## src/rtl/nec_rx_decoder.sv

```systemverilog
// NEC IR frame decoder: pin synchronizer, glitch filter, half-unit duration measurement, frame/repeat FSM.
// Optional define NEC_CHECK_INVERSE_EN enables the address/command inverse-byte check.
module nec_rx_decoder #(
    parameter int unsigned HALF_CYC = 14062,
    parameter int unsigned FILT_CYC = 100
) (
    input  logic       sys_clk,
    input  logic       sys_rst_n,
    input  logic       remote_in,
    output logic       data_valid,
    output logic [7:0] addr,
    output logic [7:0] cmd,
    output logic       rep_valid,
    output logic       err
);

    localparam int unsigned PW = (HALF_CYC > 1) ? $clog2(HALF_CYC) : 1;
    localparam int unsigned FW = (FILT_CYC > 1) ? $clog2(FILT_CYC) : 1;

    typedef enum logic [2:0] {
        S_IDLE, S_LEAD_MARK, S_LEAD_SPACE, S_BIT_MARK, S_BIT_SPACE, S_STOP_MARK, S_REP_STOP
    } state_t;

    state_t          r_state, w_state_nxt;
    logic [1:0]      r_sync;
    logic [FW-1:0]   r_fcnt;
    logic            r_lvl, r_lvl_q;
    logic [PW-1:0]   r_pre;
    logic [5:0]      r_dur;
    logic [31:0]     r_sr, w_sr_nxt;
    logic [4:0]      r_bcnt, w_bcnt_nxt;
    logic [7:0]      w_addr_nxt, w_cmd_nxt;
    logic            w_dv, w_rv, w_err;
    logic            w_rise, w_fall, w_edge, w_inv_ok;

    function automatic logic in_win(input logic [5:0] d, input logic [5:0] lo, input logic [5:0] hi);
        return (d >= lo) && (d <= hi);
    endfunction

    assign w_rise = r_lvl & ~r_lvl_q;
    assign w_fall = ~r_lvl & r_lvl_q;
    assign w_edge = w_rise | w_fall;

`ifdef NEC_CHECK_INVERSE_EN
    assign w_inv_ok = (r_sr[15:8] == ~r_sr[7:0]) && (r_sr[31:24] == ~r_sr[23:16]);
`else
    assign w_inv_ok = 1'b1;
`endif

    always_ff @(posedge sys_clk or negedge sys_rst_n) begin
        if (!sys_rst_n) begin
            r_sync  <= 2'b11;
            r_fcnt  <= '0;
            r_lvl   <= 1'b1;
            r_lvl_q <= 1'b1;
        end else begin
            r_sync  <= {r_sync[0], remote_in};
            r_lvl_q <= r_lvl;
            if (r_sync[1] != r_lvl) begin
                if (r_fcnt == FW'(FILT_CYC - 1)) begin
                    r_lvl  <= r_sync[1];
                    r_fcnt <= '0;
                end else begin
                    r_fcnt <= r_fcnt + 1'b1;
                end
            end else begin
                r_fcnt <= '0;
            end
        end
    end

    // Prescaler restarts at 1 so the edge-detect cycle itself counts; dur = floor(len / half-unit).
    always_ff @(posedge sys_clk or negedge sys_rst_n) begin
        if (!sys_rst_n) begin
            r_pre <= '0;
            r_dur <= '0;
        end else if (w_edge) begin
            r_pre <= PW'(1);
            r_dur <= '0;
        end else if (r_pre == PW'(HALF_CYC - 1)) begin
            r_pre <= '0;
            if (r_dur != 6'd63) r_dur <= r_dur + 6'd1;
        end else begin
            r_pre <= r_pre + 1'b1;
        end
    end

    always_comb begin
        w_state_nxt = r_state;
        w_sr_nxt    = r_sr;
        w_bcnt_nxt  = r_bcnt;
        w_addr_nxt  = addr;
        w_cmd_nxt   = cmd;
        w_dv        = 1'b0;
        w_rv        = 1'b0;
        w_err       = 1'b0;
        case (r_state)
            S_IDLE: if (w_fall) w_state_nxt = S_LEAD_MARK;
            S_LEAD_MARK: if (w_rise) begin
                if (in_win(r_dur, 6'd28, 6'd36)) w_state_nxt = S_LEAD_SPACE;
                else begin w_err = 1'b1; w_state_nxt = S_IDLE; end
            end
            S_LEAD_SPACE: if (w_fall) begin
                if (in_win(r_dur, 6'd14, 6'd18)) begin
                    w_state_nxt = S_BIT_MARK;
                    w_bcnt_nxt  = '0;
                end else if (in_win(r_dur, 6'd6, 6'd10)) begin
                    w_state_nxt = S_REP_STOP;
                end else begin
                    w_err = 1'b1; w_state_nxt = S_LEAD_MARK;
                end
            end
            S_BIT_MARK: if (w_rise) begin
                if (in_win(r_dur, 6'd1, 6'd3)) w_state_nxt = S_BIT_SPACE;
                else begin w_err = 1'b1; w_state_nxt = S_IDLE; end
            end
            S_BIT_SPACE: if (w_fall) begin
                if (in_win(r_dur, 6'd1, 6'd3) || in_win(r_dur, 6'd5, 6'd7)) begin
                    w_sr_nxt   = {in_win(r_dur, 6'd5, 6'd7), r_sr[31:1]};
                    w_bcnt_nxt = r_bcnt + 5'd1;
                    w_state_nxt = (r_bcnt == 5'd31) ? S_STOP_MARK : S_BIT_MARK;
                end else begin
                    w_err = 1'b1; w_state_nxt = S_LEAD_MARK;
                end
            end
            S_STOP_MARK: if (w_rise) begin
                w_state_nxt = S_IDLE;
                if (in_win(r_dur, 6'd1, 6'd3) && w_inv_ok) begin
                    w_dv       = 1'b1;
                    w_addr_nxt = r_sr[7:0];
                    w_cmd_nxt  = r_sr[23:16];
                end else begin
                    w_err = 1'b1;
                end
            end
            S_REP_STOP: if (w_rise) begin
                w_state_nxt = S_IDLE;
                if (in_win(r_dur, 6'd1, 6'd3)) w_rv = 1'b1;
                else w_err = 1'b1;
            end
            default: w_state_nxt = S_IDLE;
        endcase
        if (r_state != S_IDLE && !w_edge && r_dur >= 6'd40) begin
            w_err       = 1'b1;
            w_state_nxt = S_IDLE;
        end
    end

    always_ff @(posedge sys_clk or negedge sys_rst_n) begin
        if (!sys_rst_n) begin
            r_state    <= S_IDLE;
            r_sr       <= '0;
            r_bcnt     <= '0;
            addr       <= '0;
            cmd        <= '0;
            data_valid <= 1'b0;
            rep_valid  <= 1'b0;
            err        <= 1'b0;
        end else begin
            r_state    <= w_state_nxt;
            r_sr       <= w_sr_nxt;
            r_bcnt     <= w_bcnt_nxt;
            addr       <= w_addr_nxt;
            cmd        <= w_cmd_nxt;
            data_valid <= w_dv;
            rep_valid  <= w_rv;
            err        <= w_err;
        end
    end

endmodule

```

## config.mk

```make
export PLATFORM = ihp-sg13g2
export DESIGN_NAME = nec_rx_decoder
export DESIGN_NICKNAME = d
export VERILOG_FILES = /design/src/rtl/nec_rx_decoder.sv
export SDC_FILE = /design/constraint.sdc
export NUM_CORES = 1
export LEC_CHECK = 0
export BUFFER_PORTS_ARGS = -buffer_cell sg13g2_buf_2
export CAP_MARGIN = 5
export CORE_MARGIN = 35
export CORE_UTILIZATION = 40
export DETAILED_ROUTE_END_ITERATION = 8
export PLACE_DENSITY = 0.65
export SKIP_CTS_REPAIR_TIMING = 1
export SYNTH_ARGS = -nofsm -noshare
export SYNTH_HDL_FRONTEND = slang
export SYNTH_SLANG_ARGS = --single-unit
export TNS_END_PERCENT = 20
```

## constraint.sdc

```tcl
create_clock -name sys_clk -period 1.6 [get_ports sys_clk]
set_clock_uncertainty 0.1 [all_clocks]
set_input_delay 0.16 -clock sys_clk [delete_from_list [all_inputs] [get_ports sys_clk]]
set_output_delay 0.16 -clock sys_clk [all_outputs]
set_load 0.01 [all_outputs]
```

---- Word-level counts from Yosys, hierarchy flattened ----
Cells that the tools add are included.
word-level totals
  flip-flop bits (word level) ............. 90
  bits of input ports ..................... 3
  output and inout port bits .............. 19
  word-level logic and storage cells ...... 118
cells by class
  add/subtract/negate cells ............... 4
  $lt $le $gt $ge ......................... 11
  equal/unequal tests ..................... 21
  mux-type cells .......................... 41
  bitwise operators ....................... 5
  reductions and logical operators ........ 22
operators with widths
  cell                                                             count
  2-to-1 mux 3 bit                                                 12
  2-to-1 mux 14 bit                                                2
  2-to-1 mux 5 bit                                                 4
  2-to-1 mux 6 bit                                                 3
  case mux 3 bit (6 select lines)                                  1
  != test 3 bit (second input constant)                            5
  adder 14 x 1 -> 14 bit (second input constant)                   1
  == test 14 bit (second input constant)                           1
  2-to-1 mux 1 bit                                                 14
  2-to-1 mux 7 bit                                                 2
  >= comparator 6 x 3 -> 1 bit (second input constant)             2
  case mux 5 bit (2 select lines)                                  1
  == test 3 bit (second input constant)                            3
  != test 2 bit (second input constant)                            4
  adder 7 x 1 -> 7 bit (second input constant)                     1
  == test 7 bit (second input constant)                            1
  logical AND 1 bit                                                7
  adder 6 x 1 -> 6 bit (second input constant)                     1
  == test 3 x 2 -> 1 bit (second input constant)                   2
  >= comparator 6 x 1 -> 1 bit (second input constant)             1
  >= comparator 6 x 4 -> 1 bit (second input constant)             1
  >= comparator 6 x 5 -> 1 bit (second input constant)             1
  >= comparator 6 bit (second input constant)                      1
  less-or-equal comparator 6 x 2 -> 1 bit (second input constant)  1
  26 further kinds                                                 32

---- Logic depth before layout (Yosys ltp) ----
Gate-level depths: netlist of the first run.
  depth in word-level cells ............... 8
  depth in mapped cells ................... 8
  depth with buffers taken out ............ 6

---- Worst setup path after synthesis of the first run ----
Ideal clock, no wire load.
  kind .................................... register -> register
  from .................................... register r_dur[3]
  to ...................................... register addr[0]
  library setup time ...................... 0.122 ns
  arrival ................................. 1.195 ns
  data required time ...................... 1.378 ns
  path slack .............................. 0.184 ns
  cell stages (with the launch flop) ...... 6
  buffers on the path ..................... 2
  period minus slack after synthesis ...... 1.416 ns
  path through ............................ dfrbpq_1 -> buf_8 -> or4_1 -> nor4_2 -> buf_8 -> mux2_1
between the ends
  cells in the longest elaborated chain, start to end .. 3
  elaborated cells between the ends (all ways) .. 4
  those cells by class .................... order compare (2); reduce/logical (2)
ends and longest elaborated chain
  element                                                                                  line  RTL
  from (decl)                                                                              29    logic [5:0] r_dur;
  from (signal assigned)                                                                   82    if (r_dur != 6'd63) r_dur <= r_dur + 6'd1;
  >= comparator 6 x 1 -> 1 bit or less-or-equal comparator 6 x 2 -> 1 bit (tied branches)  37    return (d >= lo) && (d <= hi);
  logical AND 1 bit *                                                                      37
  AND reduction 3 bit (no line) *                                                          --
  to (signal assigned)                                                                     163   addr <= w_addr_nxt;
  to (decl)                                                                                11    output logic [7:0] addr,
Every way passes the cells marked *; elsewhere a longest branch is shown, timed or not.
A chain may end at the register's enable or synchronous reset.

---- Worst setup path after layout of the first run ----
  from .................................... register r_dur[4]
  to ...................................... register r_state[2]
between the ends
  cells in the longest elaborated chain, start to end .. 7
  elaborated cells between the ends (all ways) .. 31
  those cells by class .................... order compare (9); eq/ne (6); mux (9); reduce/logical (7)
ends and longest elaborated chain
  element                                                     line      RTL
  >= comparator 6 x 3 -> 1 bit, or another cell as far along  37
  logical AND 1 bit                                           37
  2-to-1 mux 3 bit or logical OR 1 bit (tied branches)        107, 118
  2-to-1 mux 3 bit (on tied branches)                         104, 118
  2-to-1 mux 3 bit (on tied branches)                         103, 117
  case mux 3 bit (6 select lines)                             97        case (r_state)
  2-to-1 mux 3 bit                                            143       if (r_state != S_IDLE && !w_edge && r_dur >= 6'd40) begin
  to (signal assigned)                                        160       r_state <= w_state_nxt;
  to (decl)                                                   24        state_t r_state, w_state_nxt;
Parallel ways exist; a longest one is shown, timed or not. The select of a mux whose other input is x is not followed.

==> results of run 1 <==
[power groups by stage]
stage | Combinational (W) | Clock, W | Sequential (W)
floorplan | 0.00000788 | 0 | 0.00307
global placement | 0.0000471 | 0 | 0.00307
detailed placement | 0.0000480 | 0 | 0.00307
CTS | 0.0000482 | 0.00137 | 0.00304
global route | 0.0000560 | 0.00144 | 0.00304
finish | 0.0000495 | 0.00133 | 0.00304
[cell usage in the layout, fill, tap and decap left out, types with 2 or more instances in the layout]
master,instances
sg13g2_nor2b_1,7
sg13g2_nand3_1,16
sg13g2_and4_1,2
sg13g2_and2_1,10
sg13g2_or4_1,2
sg13g2_dlygate4sd3_1,2
sg13g2_nor2_1,40
sg13g2_a22oi_1,5
sg13g2_a21o_1,5
sg13g2_nor3_1,8
sg13g2_a21oi_1,4
sg13g2_buf_8,16
sg13g2_dfrbpq_1,90
sg13g2_buf_2,25
sg13g2_nand4_1,9
sg13g2_inv_1,14
sg13g2_nand2_1,16
sg13g2_and3_1,2
sg13g2_mux2_1,51
sg13g2_buf_1,38
sg13g2_xnor2_1,11
sg13g2_o21ai_1,16
sg13g2_buf_4,2
sg13g2_xor2_1,13
sg13g2_nor4_1,3
sg13g2_nand2b_1,12
sg13g2_nand3b_1,4
[area by class of cell]
type | instances | share of cell area [%]
Multi-Input combinational cell | 242 | 34.12
Timing Repair Buffer | 66 | 6.674
Inverter | 8 | 0.5286
Sequential cell | 90 | 53.52
Clock buffer | 17 | 4.758
Clock inverter | 6 | 0.3965
[stage by stage]
stage / hold slack [ns] / worst slack (ns) / area (um^2) / std cells
floorplan: 0.08358 / 0.1837 / 7459 / 357
global placement: 0.08504 / 0.1954 / 7780 / 404
detailed placement: 0.08841 / 0.1653 / 7780 / 404
CTS: -0.1857 / 0.1445 / 8205 / 427
global route: 0.1005 / 0.02471 / 8237 / 429
finish: 0.09581 / 0.1401 / 8237 / 429
[worst paths after layout]
path                                 from  cells after the start         end  slack, ns
worst max-delay path             r_dur[4]                      7  r_state[2]       0.14
worst min-delay path            r_sync[0]                      0   r_sync[1]        0.1
worst max register to register   r_dur[4]                      7  r_state[2]       0.14
worst min register to register  r_sync[0]                      0   r_sync[1]        0.1
max in group asynchronous       sys_rst_n                      4    r_dur[3]       0.59
min in group asynchronous       sys_rst_n                      2   r_fcnt[0]       0.33
[critical path, stage by stage, from the launching register on]
cell and delay (ns):
sg13g2_dfrbpq_1 0.22, sg13g2_buf_1 0.16, sg13g2_nor2_1 0.15, sg13g2_nor2b_1 0.11, sg13g2_and3_1 0.11, sg13g2_o21ai_1 0.10
sg13g2_nand3_1 0.21, sg13g2_mux2_1 0.19
[kinds of logic (layout without fill, tap and decap cells)]
logic type	count (synthesis)	count (layout)
XOR/XNOR	24	24
AND/OR/NAND/NOR	136	136
buffers and inverters	25	97
flip-flops	90	90
multiplexers	51	51
AO/OA/AOI/OAI	31	31
[metal layers]
layer	up-vias	GRT usage (%)	routed length, um
Metal1	1446	-	-
Metal2	1137	7.448	5151
Metal3	37	6.020	4987
Metal5	-	0	25
Metal4	4	0	155
[state kept, by name, indices dropped and copies added (netlist names), 2 cells and up]
register,cells
r_sr,32
r_pre,14
addr,8
cmd,8
r_fcnt,7
r_dur,6
r_bcnt,5
r_state,3
r_sync,2
==> impl_metrics.prom, run 1 <==
# TYPE chip_impl_metric gauge
chip_impl_metric{name="grt_use_total",unit="%"} 3.336
chip_impl_metric{name="crit_path_max_fanout",unit=""} 8
chip_impl_metric{name="ioPinCount",unit=""} 22
chip_impl_metric{name="fmaxAchievable",unit="GHz"} 0.6850
chip_impl_info{name="synth_top_cells_by_area",value="sg13g2_dfrbpq_1, sg13g2_mux2_1, sg13g2_nor2_1"} 1
chip_impl_metric{name="final_max_slew_viol_count",unit=""} 0
chip_impl_metric{name="part_of_the_power_in_combinational_logic",unit="%"} 1.1
chip_impl_metric{name="routed_wire_length_per_instance",unit="um"} 24.06
chip_impl_metric{name="cts_made_buffers",unit=""} 17
chip_impl_metric{name="slew_headroom",unit="%"} 87.42
chip_impl_metric{name="clk_latency",unit="ns"} 0.34
chip_impl_metric{name="synthCells",unit=""} 357
chip_impl_metric{name="synth_mux_area_share",unit="%"} 12.41
chip_impl_metric{name="number_of_inserted_diodes",unit=""} 0
chip_impl_metric{name="share_seq_of_total_power",unit="%"} 68.8
chip_impl_info{name="failing_checks",value="fanout limit"} 1
chip_impl_metric{name="total_grt_overflow",unit=""} 0
chip_impl_metric{name="ant_nets",unit=""} 0
chip_impl_metric{name="nWellTaps",unit=""} 0
chip_impl_metric{name="synth_area",unit="um^2"} 7459
chip_impl_metric{name="detailed_place_hpwl",unit="um"} 7563
chip_impl_metric{name="layout.core_utilization",unit="%"} 45.67
chip_impl_metric{name="hold_violations",unit=""} 0
chip_impl_metric{name="vias",unit=""} 2624
chip_impl_metric{name="post-layout-total-power",unit="W"} 0.004419
chip_impl_info{name="synth.most_common_cell",value="sg13g2_dfrbpq_1"} 1
chip_impl_metric{name="grt_pass1_wl",unit="um"} 16490
chip_impl_metric{name="clkTransAtPathRegs",unit="ns"} 0.04
chip_impl_metric{name="rows",unit=""} 35
chip_impl_info{name="status",value="finished with violations"} 1
chip_impl_metric{name="antenna_found_initial",unit=""} 0
chip_impl_metric{name="period_minus_slack",unit="ns"} 1.460
chip_impl_metric{name="synthToLayoutAreaGrowth",unit="%"} 10.44
chip_impl_metric{name="numClockSinks",unit=""} 90
chip_impl_metric{name="synthesis.area_per_instance",unit="um^2"} 20.89
chip_impl_metric{name="synth.net_count",unit=""} 360
chip_impl_metric{name="worst_ir_drop_vdd",unit="mV"} 6.341
chip_impl_metric{name="post_synth_num_cell_types",unit=""} 31
chip_impl_metric{name="max_slew.worst_pin.slew",unit="ns"} 0.3153
chip_impl_metric{name="port-buffer-count",unit=""} 21
chip_impl_metric{name="finish.net_count",unit=""} 428
chip_impl_metric{name="yosysSeqAreaShare",unit="%"} 59.11
chip_impl_metric{name="drt_wl_total",unit="um"} 10320
chip_impl_metric{name="finalSetupTns",unit="ns"} 0
chip_impl_metric{name="detail_route.drc_violations",unit=""} 0
chip_impl_info{name="synth_comb_area_leader",value="simple AND/OR/NAND/NOR gates"} 1
chip_impl_info{name="cts.root.buffer_cell",value="sg13g2_buf_4"} 1
chip_impl_metric{name="seq_area",unit="um^2"} 4409
chip_impl_metric{name="clockPowerShare",unit="%"} 30.1
chip_impl_metric{name="final.period_utilization",unit="%"} 91.24
chip_impl_metric{name="fp.coreArea",unit="um^2"} 18040
chip_impl_metric{name="power_density",unit="nW/um^2"} 536.4
chip_impl_metric{name="required",unit="ns"} 1.72
chip_impl_metric{name="first_global_vias",unit=""} 2788
chip_impl_metric{name="power.static_leakage",unit="nW"} 656.2
chip_impl_metric{name="critical_path_arrival",unit="ns"} 1.58
chip_impl_metric{name="multi_input_area",unit="um^2"} 2811
chip_impl_metric{name="synth.yosys.warnings",unit=""} 1
chip_impl_metric{name="vias_per_cell",unit=""} 6.117
chip_impl_metric{name="place_congestion",unit=""} 0.5003
chip_impl_info{name="synth_common_cells",value="sg13g2_dfrbpq_1, sg13g2_mux2_1, sg13g2_nor2_1"} 1
chip_impl_info{name="critical_path.startpoint_type",value="flip-flop"} 1
chip_impl_metric{name="synth_seq_cells",unit=""} 90
chip_impl_info{name="criticalPathCategory",value="reg -> reg"} 1
chip_impl_metric{name="max-cap-violations",unit=""} 0
chip_impl_metric{name="initial_utilization",unit="%"} 41.36
chip_impl_metric{name="maximum_buffer_depth_of_the_clock_tree",unit=""} 2
chip_impl_metric{name="switchingPower",unit="W"} 0.0006019
chip_impl_metric{name="synth_largest_type_area_fraction",unit="%"} 59.11
chip_impl_metric{name="layout-drive-gt1-share",unit="%"} 10.96
chip_impl_metric{name="htree_num_levels",unit=""} 4
chip_impl_metric{name="setup_viol_count_final",unit=""} 0
chip_impl_metric{name="fp.dieW",unit="um"} 206.6
chip_impl_info{name="synth-main-ff-cell",value="sg13g2_dfrbpq_1"} 1
chip_impl_metric{name="internal-power",unit="W"} 0.003816
chip_impl_metric{name="filler_cell_count",unit=""} 1042
chip_impl_metric{name="area_of_the_die",unit="um^2"} 42670
chip_impl_info{name="hold_path.class",value="reg -> reg"} 1
chip_impl_metric{name="yosys.area_share.xor_xnor",unit="%"} 4.671
chip_impl_metric{name="drt_first_iter_violations",unit=""} 118
chip_impl_metric{name="netSwitchingFraction",unit="%"} 13.62
chip_impl_metric{name="synth-simple-area-share",unit="%"} 16.40
chip_impl_info{name="worst_setup_path_end_kind",value="flip-flop"} 1
chip_impl_metric{name="synth_compound_area_share",unit="%"} 4.206
chip_impl_metric{name="chipHeight",unit="um"} 206.6
chip_impl_info{name="synth_top_area_cell",value="sg13g2_dfrbpq_1"} 1
chip_impl_metric{name="drt_pre_antenna_iters",unit=""} 4
chip_impl_metric{name="number_of_max_fanout_violations_in_the_final_report",unit=""} 1
chip_impl_metric{name="grt_start_max_net_pins",unit=""} 17
chip_impl_info{name="setup_repair_after_global_routing_missed_its_margin",value="no"} 1
chip_impl_info{name="cts_tree",value="built"} 1
Power figures use the tool's default switching activity.
==> inputs of run 2 (changes only) <==
--- a/config.mk
+++ b/config.mk
@@ -7,10 +7,12 @@
 export LEC_CHECK = 0
 export BUFFER_PORTS_ARGS = -buffer_cell sg13g2_buf_2
 export CAP_MARGIN = 5
+export CELL_PAD_IN_SITES_DETAIL_PLACEMENT = 1
+export CELL_PAD_IN_SITES_GLOBAL_PLACEMENT = 1
 export CORE_MARGIN = 35
 export CORE_UTILIZATION = 40
 export DETAILED_ROUTE_END_ITERATION = 8
-export PLACE_DENSITY = 0.65
+export PLACE_DENSITY = 0.74
 export SKIP_CTS_REPAIR_TIMING = 1
 export SYNTH_ARGS = -nofsm -noshare
 export SYNTH_HDL_FRONTEND = slang
==> run 2 against run 1 <==
  * The flow still finishes with violations (fanout limit)
  * Design area up 0.29%
  * Die area unchanged
  * Non-clock buffer count up 1
  * Routed wire length up 9.2%
  * Power down 0.29%
  * Clock power about the same
  * Count of clock-buffer cells in the layout unchanged
  * Utilization up 0.13 points
  * Critical endpoint is now r_pre[13]
  * Largest power group unchanged
  * Highest routed layer is now Metal4
==> impl_metrics.prom, run 2 (synthesis gave the netlist of run 1 again) <==
# TYPE chip_impl_metric gauge
chip_impl_info{name="criticalPathCategory",value="reg -> reg"} 1
chip_impl_metric{name="synthToLayoutAreaGrowth",unit="%"} 10.75
chip_impl_metric{name="vias",unit=""} 2682
chip_impl_metric{name="finish.net_count",unit=""} 429
chip_impl_info{name="failing_checks",value="fanout limit"} 1
chip_impl_info{name="critical_path.startpoint_type",value="flip-flop"} 1
chip_impl_metric{name="final.period_utilization",unit="%"} 92.14
chip_impl_metric{name="total_grt_overflow",unit=""} 0
chip_impl_info{name="most_common_library_cell_in_the_layout_ignoring_fill_and_taps",value="sg13g2_dfrbpq_1"} 1
chip_impl_metric{name="final_max_slew_viol_count",unit=""} 0
chip_impl_metric{name="detailed_place_hpwl",unit="um"} 8330
chip_impl_metric{name="cts_made_buffers",unit=""} 17
chip_impl_metric{name="grt_start_max_net_pins",unit=""} 17
chip_impl_metric{name="rows",unit=""} 35
chip_impl_metric{name="ioPinCount",unit=""} 22
chip_impl_info{name="cts_tree",value="built"} 1
chip_impl_metric{name="finalSetupTns",unit="ns"} 0
chip_impl_metric{name="fmaxAchievable",unit="GHz"} 0.6783
chip_impl_info{name="worst_hold_path.endpoint",value="r_sync[1]"} 1
chip_impl_metric{name="routed_wire_length_per_instance",unit="um"} 26.21
chip_impl_info{name="setup_repair_after_global_routing_missed_its_margin",value="yes"} 1
chip_impl_metric{name="period_minus_slack",unit="ns"} 1.474
chip_impl_metric{name="fp.coreArea",unit="um^2"} 18040
chip_impl_metric{name="grt_pass1_wl",unit="um"} 18240
chip_impl_metric{name="number_of_max_fanout_violations_in_the_final_report",unit=""} 1
chip_impl_metric{name="antenna_found_initial",unit=""} 0
chip_impl_metric{name="max-cap-violations",unit=""} 0
chip_impl_metric{name="initial_utilization",unit="%"} 41.36
chip_impl_metric{name="clkTransAtPathRegs",unit="ns"} 0.04
chip_impl_metric{name="maximum_buffer_depth_of_the_clock_tree",unit=""} 2
chip_impl_metric{name="power.static_leakage",unit="nW"} 618.4
chip_impl_metric{name="slew_headroom",unit="%"} 88.98
chip_impl_metric{name="grt_use_total",unit="%"} 3.620
chip_impl_metric{name="power_density",unit="nW/um^2"} 533.3
chip_impl_info{name="min-delay-start",value="r_sync[0]"} 1
chip_impl_metric{name="first_global_vias",unit=""} 2869
chip_impl_metric{name="port-buffer-count",unit=""} 21
chip_impl_metric{name="r2r.worst_path.cells",unit=""} 6
chip_impl_metric{name="hold_violations",unit=""} 0
chip_impl_info{name="final_cell_mix",value="sg13g2_dfrbpq_1, sg13g2_mux2_1, sg13g2_nor2_1, sg13g2_buf_1, sg13g2_buf_2"} 1
chip_impl_metric{name="final.hold.worst_slack",unit="ns"} 0.09631
chip_impl_metric{name="setup_viol_count_final",unit=""} 0
chip_impl_metric{name="drt_first_iter_violations",unit=""} 85
chip_impl_metric{name="chipHeight",unit="um"} 206.6
chip_impl_metric{name="post-route-cell-area",unit="um^2"} 8261
chip_impl_metric{name="whs_path_depth",unit=""} 0
chip_impl_metric{name="crit_path_max_fanout",unit=""} 6
chip_impl_info{name="hold_path.class",value="reg -> reg"} 1
chip_impl_metric{name="max_slew.worst_pin.slew",unit="ns"} 0.2764
chip_impl_metric{name="max_ffs_per_register",unit=""} 32
chip_impl_metric{name="numClockSinks",unit=""} 90
chip_impl_info{name="r2r-start",value="r_pre[0]"} 1
chip_impl_metric{name="fp.dieW",unit="um"} 206.6
chip_impl_metric{name="layout-drive-gt1-share",unit="%"} 11.63
chip_impl_info{name="crit_path_top_delay_cell",value="sg13g2_nand4_1"} 1
chip_impl_info{name="status",value="finished with violations"} 1
chip_impl_info{name="largest_register",value="r_sr"} 1
chip_impl_metric{name="clk_latency",unit="ns"} 0.33
chip_impl_metric{name="worst_ir_drop_vdd",unit="mV"} 4.612
chip_impl_metric{name="multi_input_area",unit="um^2"} 2811
chip_impl_info{name="cts.root.buffer_cell",value="sg13g2_buf_4"} 1
chip_impl_metric{name="area_of_the_die",unit="um^2"} 42670
chip_impl_metric{name="detail_route.drc_violations",unit=""} 0
chip_impl_metric{name="vias_per_cell",unit=""} 6.237
chip_impl_metric{name="drt_pre_antenna_iters",unit=""} 4
chip_impl_metric{name="ant_nets",unit=""} 0
chip_impl_metric{name="critical_path_arrival",unit="ns"} 1.59
chip_impl_metric{name="r2r_slack",unit="ns"} 0.13
chip_impl_metric{name="required",unit="ns"} 1.71
chip_impl_info{name="crit_path_cell_trace",value="and2_1 -> nand4_1 -> nor3_2 -> nand4_1 -> xor2_1 -> nor2_1"} 1
chip_impl_info{name="rr_endpoint",value="r_pre[13]"} 1
chip_impl_metric{name="place_congestion",unit=""} 0.5041
chip_impl_info{name="worst_path_most_repeated_cell",value="sg13g2_nand4_1"} 1
chip_impl_metric{name="post_dp_cell_area",unit="um^2"} 7782
chip_impl_metric{name="seq_area",unit="um^2"} 4409
chip_impl_metric{name="timing.critical_path.slowest_cell_delay",unit="ns"} 0.26
chip_impl_info{name="worst_setup_path_end_kind",value="flip-flop"} 1
chip_impl_metric{name="nWellTaps",unit=""} 0
chip_impl_metric{name="htree_num_levels",unit=""} 4
chip_impl_metric{name="filler_cell_count",unit=""} 1162
chip_impl_metric{name="number_of_inserted_diodes",unit=""} 0
chip_impl_info{name="reg_top3",value="r_sr x32, r_pre x14"} 1
chip_impl_metric{name="drt_wl_total",unit="um"} 11270
## run 2: cell types whose count changed in the layout (fill, tap and decap cells not counted)
cell / delta
sg13g2_buf_4: +2
sg13g2_buf_2: +1
sg13g2_buf_1: -2
## run 2: layout make-up
| type | count | area share (%) |
|---|---|---|
| Clock buffer | 17 | 4.744 |
| Inverter | 8 | 0.5271 |
| Timing Repair Buffer | 67 | 6.940 |
| Sequential cell | 90 | 53.37 |
| Clock inverter | 6 | 0.3953 |
| Multi-Input combinational cell | 242 | 34.02 |
## run 2: metal layers
layer | wire, um | track usage (%) | vias up
Metal4 | 88 | 0 | 0
Metal5 | 0 | 0 | -
Metal1 | - | - | 1449
Metal3 | 4999 | 5.833 | 18
Metal2 | 6185 | 8.967 | 1215
## run 2: worst max-delay path: cells and delay by family (launching register included)
family | cells | cell delay, ns
XOR/XNOR | 1 | 0.13
flip-flops | 1 | 0.22
AND/OR/NAND/NOR | 5 | 0.91
## run 2: per-stage QoR
| stage | total power, W | utilization [%] | setup WS (ns) | cells |
|---|---|---|---|---|
| floorplan | 0.003082 | - | 0.1837 | 357 |
| global placement | 0.003120 | 43.15 | 0.1788 | 403 |
| detailed placement | 0.003122 | 43.15 | 0.1249 | 403 |
| CTS | 0.004441 | 45.50 | 0.09864 | 426 |
| global route | 0.004525 | 45.80 | -0.01577 | 430 |
| finish | 0.004406 | 45.80 | 0.1257 | 430 |
## run 2: how the worst max path moves through the flow
stage / depth (start not counted) / end / start / slack (ns)
2_1_floorplan: 5 / addr[0] / r_dur[3] / 0.18
3_3_place_gp: 7 / r_dur[3] / r_dur[3] / 0.18
3_5_place_dp: 6 / r_pre[13] / r_pre[0] / 0.12
4_1_cts: 6 / r_pre[13] / r_pre[0] / 0.1
5_1_grt: 6 / r_pre[13] / r_pre[0] / -0.02
6_report: 6 / r_pre[13] / r_pre[0] / 0.13
## run 2: power breakdown
group | internal, W | switching, W | total (W)
sequential | 0.00304 | 0.00000369 | 0.00304
combinational | 0.0000156 | 0.0000355 | 0.0000512
clock | 0.000765 | 0.000549 | 0.00131
